===== src/rtl/uart_byte_tx.sv =====
// uart_byte_tx: serialises one byte per request onto the sensor TX line using
// asynchronous UART framing (start, 8 data bits LSB first, optional parity, 1 or 2 stop bits).
//
// Ports:
//   clk          system clock, rising edge
//   rst_n        asynchronous active-low reset
//   i_send_en    level request; a frame starts on any edge where it is high and the block is idle
//   i_data_byte  byte to send, sampled only on the accept edge
//   o_tx         serial line, idles high, always driven from a register
//   o_tx_busy    high while a frame is in progress
//   o_tx_done    one-cycle pulse in the final cycle of the last stop bit
`timescale 1ns/1ps
module uart_byte_tx #(
   parameter int unsigned CLK_FREQ  = 50_000_000,
   parameter int unsigned BAUD      = 57600,
   parameter int unsigned PARITY    = 0,
   parameter int unsigned STOP_BITS = 1
) (
   input  logic       clk,
   input  logic       rst_n,
   input  logic       i_send_en,
   input  logic [7:0] i_data_byte,
   output logic       o_tx,
   output logic       o_tx_busy,
   output logic       o_tx_done
);

   localparam int unsigned BAUD_DIV = (CLK_FREQ + BAUD / 2) / BAUD;
   localparam int unsigned CNT_W    = (BAUD_DIV > 1) ? $clog2(BAUD_DIV) : 1;
   localparam logic [CNT_W-1:0] CNT_MAX = CNT_W'(BAUD_DIV - 1);
   // Index of the last stop bit in r_stop.
   localparam logic LAST_STOP = (STOP_BITS == 2);

   typedef enum logic [2:0] {StIdle, StStart, StData, StParity, StStop} state_e;

   state_e           r_state, w_state_nxt;
   logic [CNT_W-1:0] r_cnt, w_cnt_nxt;
   logic [2:0]       r_bit, w_bit_nxt;
   logic             r_stop, w_stop_nxt;
   logic [7:0]       r_shift, w_shift_nxt;
   logic             r_par, w_par_nxt;
   logic             r_tx, w_tx_nxt;
   logic             r_busy, w_busy_nxt;

   logic             w_baud_end;
   logic [2:0]       w_bit_inc;

   assign w_baud_end = (r_cnt == CNT_MAX);
   assign w_bit_inc  = r_bit + 3'd1;

   // State and datapath registers
   always_ff @(posedge clk or negedge rst_n) begin
      if (!rst_n) begin
         r_state <= StIdle;
         r_cnt   <= '0;
         r_bit   <= '0;
         r_stop  <= 1'b0;
         r_shift <= '0;
         r_par   <= 1'b0;
         r_tx    <= 1'b1;
         r_busy  <= 1'b0;
      end else begin
         r_state <= w_state_nxt;
         r_cnt   <= w_cnt_nxt;
         r_bit   <= w_bit_nxt;
         r_stop  <= w_stop_nxt;
         r_shift <= w_shift_nxt;
         r_par   <= w_par_nxt;
         r_tx    <= w_tx_nxt;
         r_busy  <= w_busy_nxt;
      end
   end

   // Next-state logic; w_tx_nxt is the line level for the bit that starts next cycle.
   always_comb begin
      w_state_nxt = r_state;
      w_cnt_nxt   = r_cnt;
      w_bit_nxt   = r_bit;
      w_stop_nxt  = r_stop;
      w_shift_nxt = r_shift;
      w_par_nxt   = r_par;
      w_tx_nxt    = r_tx;
      w_busy_nxt  = r_busy;

      if (r_state != StIdle) begin
         w_cnt_nxt = w_baud_end ? '0 : r_cnt + CNT_W'(1);
      end

      unique case (r_state)
         StIdle: begin
            w_cnt_nxt = '0;
            w_tx_nxt  = 1'b1;
            if (i_send_en) begin
               w_state_nxt = StStart;
               w_shift_nxt = i_data_byte;
               // Odd parity inverts the XOR reduction so the nine-bit total is odd.
               w_par_nxt   = (PARITY == 1) ? ~(^i_data_byte) : ^i_data_byte;
               w_tx_nxt    = 1'b0;
               w_busy_nxt  = 1'b1;
            end
         end
         StStart: begin
            if (w_baud_end) begin
               w_state_nxt = StData;
               w_bit_nxt   = 3'd0;
               w_tx_nxt    = r_shift[0];
            end
         end
         StData: begin
            if (w_baud_end) begin
               if (r_bit == 3'd7) begin
                  if (PARITY != 0) begin
                     w_state_nxt = StParity;
                     w_tx_nxt    = r_par;
                  end else begin
                     w_state_nxt = StStop;
                     w_stop_nxt  = 1'b0;
                     w_tx_nxt    = 1'b1;
                  end
               end else begin
                  w_bit_nxt = w_bit_inc;
                  w_tx_nxt  = r_shift[w_bit_inc];
               end
            end
         end
         StParity: begin
            if (w_baud_end) begin
               w_state_nxt = StStop;
               w_stop_nxt  = 1'b0;
               w_tx_nxt    = 1'b1;
            end
         end
         StStop: begin
            if (w_baud_end) begin
               if (r_stop == LAST_STOP) begin
                  w_state_nxt = StIdle;
                  w_busy_nxt  = 1'b0;
                  w_tx_nxt    = 1'b1;
               end else begin
                  w_stop_nxt = 1'b1;
               end
            end
         end
         default: begin
            w_state_nxt = StIdle;
            w_busy_nxt  = 1'b0;
            w_tx_nxt    = 1'b1;
         end
      endcase
   end

   // Outputs
   always_comb begin
      o_tx_busy = r_busy;
      o_tx_done = (r_state == StStop) && w_baud_end && (r_stop == LAST_STOP);
   end

   assign o_tx = r_tx;

endmodule


===== config.mk =====
export PLATFORM = asap7
export DESIGN_NAME = uart_byte_tx
export DESIGN_NICKNAME = d
export VERILOG_FILES = /design/src/rtl/uart_byte_tx.sv
export SDC_FILE = /design/constraint.sdc
export NUM_CORES = 1
export LEC_CHECK = 0
export ABC_AREA = 1
export BUFFER_PORTS_ARGS = -buffer_cell BUFx2_ASAP7_75t_R
export CAP_MARGIN = 20
export CORE_AREA = 2 2 10 10.2
export CORNER = WC
export CTS_BUF_LIST = BUFx16f_ASAP7_75t_R
export DETAILED_ROUTE_END_ITERATION = 6
export DIE_AREA = 0 0 12 12.2
export PLACE_DENSITY = 0.6
export REMOVE_ABC_BUFFERS = 1
export SLEW_MARGIN = 10
export SYNTH_ARGS = -nofsm -noshare
export SYNTH_HDL_FRONTEND = slang
export SYNTH_SLANG_ARGS = --single-unit

===== constraint.sdc =====
# times in ps, capacitances in fF
create_clock -name clk -period 1088 [get_ports clk]
set_input_delay 217.6 -clock clk [delete_from_list [all_inputs] [get_ports clk]]
set_output_delay 217.6 -clock clk [all_outputs]
set_load 5 [all_outputs]

==> flow_summary_export.csv <==
group,metric,value,unit
timing,rsz0062_at_grt,"no",
routing,drt-initial-drc-count,42,
min_path,hp-class,"reg2reg",
die,initial_utilization,39.9,%
clock_network,clk_latency,52,ps
routing,drt_first_pass_iters,2,
yosys,ys_seq_area_share,39.8,%
layout,stdcell_count,270,
global_route,overflow,0,
routing,wl_per_cell,1.36,um
placed_design,dp_cells,266,
critical_path,critPathLaunchType,"flip-flop",
die,die_y,12.2,um
yosys,syn_inst,174,
clock_network,cts_tree,"built",
clock_network,clkSinkCount,26,
layout,final_cell_mix,"DFFASRHQNx1 (26), TIEHIx1 (26), INVx1 (21)",
timing,setup_viol,0,
clock_network,cts-root-buf,"BUFx16f",
yosys,syn_area_per_cell,0.142,um^2
global_route,grt_pass1_wl,647,um
job,maxCapViolations,0,
critical_path,crit_required,870,ps
power_and_ir_drop,p_total,0.112,mW
critical_path,critPathKind,"reg2out",
clock_network,clockBufferDepth,2,
power_and_ir_drop,p_leak,280,nW
global_route,grt_max_degree,27,
timing,fin_tns_setup,0,ps
clock_network,cts_hold_buf,0,
routing,drc,0,
timing,worst_hold_slack,99.0,ps
yosys,postSynth.asyncResetShare,100,%
routing,postRouteAntennaNets,0,
timing,fmax,1.69,GHz
die,io_pins,14,
routing,vias_per_cell,5.44,
global_route,m2_usage,7.91,%
critical_path,crit_fanout,6,
timing,slew_headroom,45.0,%
clock_network,cts-resized-gates,0,
die,rows,29,
global_route,busiest_layer,"M2",
global_route,m4_usage,1.12,%
layout,drive_above_1_share,26.9,%
yosys,synth_seq_cells,26,
power_and_ir_drop,power.density,3870,mW/mm^2
placed_design,portBuffers,13,
clock_network,htree_levels,1,
routing,vias,1469,
layout,areaGrowthSynthToFinish,16.4,%
placed_design,dp_hpwl,297,um
status,status,"complete, no violations",
critical_path,ff2ff_path_depth,4,
timing,tightest_slew,176,ps
yosys,syn_area,24.8,um^2
timing,finalCritPeriodShare,54.5,%
timing,fin_crit,593,ps
timing,hold_viol,0,
layout,diodes,0,
global_route,use_m3,5.57,%
routing,drt-total-wl,367,um
min_path,holdPathStages,1,
die,die_w,12,um
clock_network,postCtsSetupBuffers,0,
timing,skew,2.44,ps
timing,finalWorstSetupSlack,495,ps
clock_network,clk_pin_slew,16,ps
power_and_ir_drop,peakVddDrop,1.14,mV
clock_network,cts_made_buffers,3,
global_route,track_usage,3.28,%
yosys,synth_warnings,1,
die,core-area,62.2,um^2
critical_path,cp-end-kind,"output pin",
yosys,synth_flop_cell,"DFFASRHQNx1",
layout,fin_nets,224,
critical_path,arrival,376,ps
die,die-area,146,um^2
timing,slew_viol_final,0,
layout,fillCellCount,339,
placed_design,place_congestion,0.536,
global_route,grt_pass1_vias,1414,
placed_design,place_ws,550,ps
yosys,synth_cell_type_count,28,
-- state kept, by name, indices dropped and copies added, names as in the netlist --
register and cells:
r_cnt 10, o_tx 1, r_state 3, r_shift 8
r_bit 3, o_tx_busy 1
-- Yosys cell counts (2+ instances only) --
master,number,area [um^2]
DFFASRHQNx1,26,9.86
INVx1,21,0.919
NOR2x1,19,1.66
NAND2x1,15,1.31
OA21x2,10,1.02
OAI21x1,10,1.17
AND3x1,9,0.787
AND2x2,7,0.612
NAND3x1,7,1.12
AOI21x1,6,0.700
NAND2x2,5,0.729
NOR2x2,5,0.729
NOR3x1,5,0.802
AO21x1,4,0.350
INVx2,4,0.233
BUFx6f,3,0.437
OR3x1,3,0.262
AND2x4,2,0.292
AND4x1,2,0.204
AO21x2,2,0.204
XOR2x2,2,0.321
-- layer usage --
| metal | vias up | wire length (um) |
|---|---|---|
| M7 | - | 0 |
| M5 | 0 | 17 |
| M6 | 0 | 0 |
| M3 | 49 | 157 |
| M2 | 810 | 166 |
| M4 | 9 | 26 |
| M1 | 601 | - |
-- kinds of logic (layout without fill, tap and decap cells) --
family / count (synthesis) / count (layout) / synth area share (%)
compound gates: 32 / 32 / 13.9
xor+xnor: 3 / 3 / 2.00
buf+inv: 30 / 43 / 7.77
flops: 26 / 26 / 39.8
other cells: 1 / 26 / 0.177
simple gates: 82 / 82 / 36.4
-- critical path, cell delays in order (launching register included) --
cell	delay, ps
DFFASRHQNx1	118
NOR2x1	37
NAND3x1	32
NOR2x2	39
AND4x1	52
BUFx2	44
-- report_power, final --
part | leakage [nW] | switching [mW] | internal (mW)
sequential | 57.4 | 0.00681 | 0.0284
clock | 21.9 | 0.00785 | 0.0151
combinational | 201 | 0.0311 | 0.0219
-- layout make-up --
cell class              count  area (um^2)  share of cell area (%)
well taps                  58         1.69                    5.87
multi-input cells         117         12.9                    44.9
tie cells                  26         1.14                    3.95
clock inverters             1       0.0583                   0.202
inverters                  26         1.22                    4.25
repair buffers             13        0.948                    3.29
clock buffers               3        0.962                    3.34
flip-flops and latches     26         9.86                    34.2
-- metrics by stage --
stage	utilization, %	area, um^2
after floorplan	-	25.2
after global placement	44.7	27.8
after detailed placement	44.7	27.8
after CTS	46.4	28.8
after global routing	46.4	28.8
final	46.4	28.8
-- worst paths after layout --
path | startpoint | end | slack [ps]
worst max-delay path | r_cnt[5]$_DFF_PN0_ | o_tx_done | 495
worst min-delay path | r_bit[2]$_DFFE_PN0P_ | r_bit[2]$_DFFE_PN0P_ | 99
worst max register to register | r_state[1]$_DFFE_PN0P_ | r_shift[6]$_DFFE_PN0P_ | 699
worst min register to register | r_bit[2]$_DFFE_PN0P_ | r_bit[2]$_DFFE_PN0P_ | 99
max in group asynchronous | rst_n | o_tx$_DFFE_PN1P_ | 805
min in group asynchronous | rst_n | r_cnt[8]$_DFF_PN0_ | 198
Note: power is estimated with default switching activity, not from simulation.
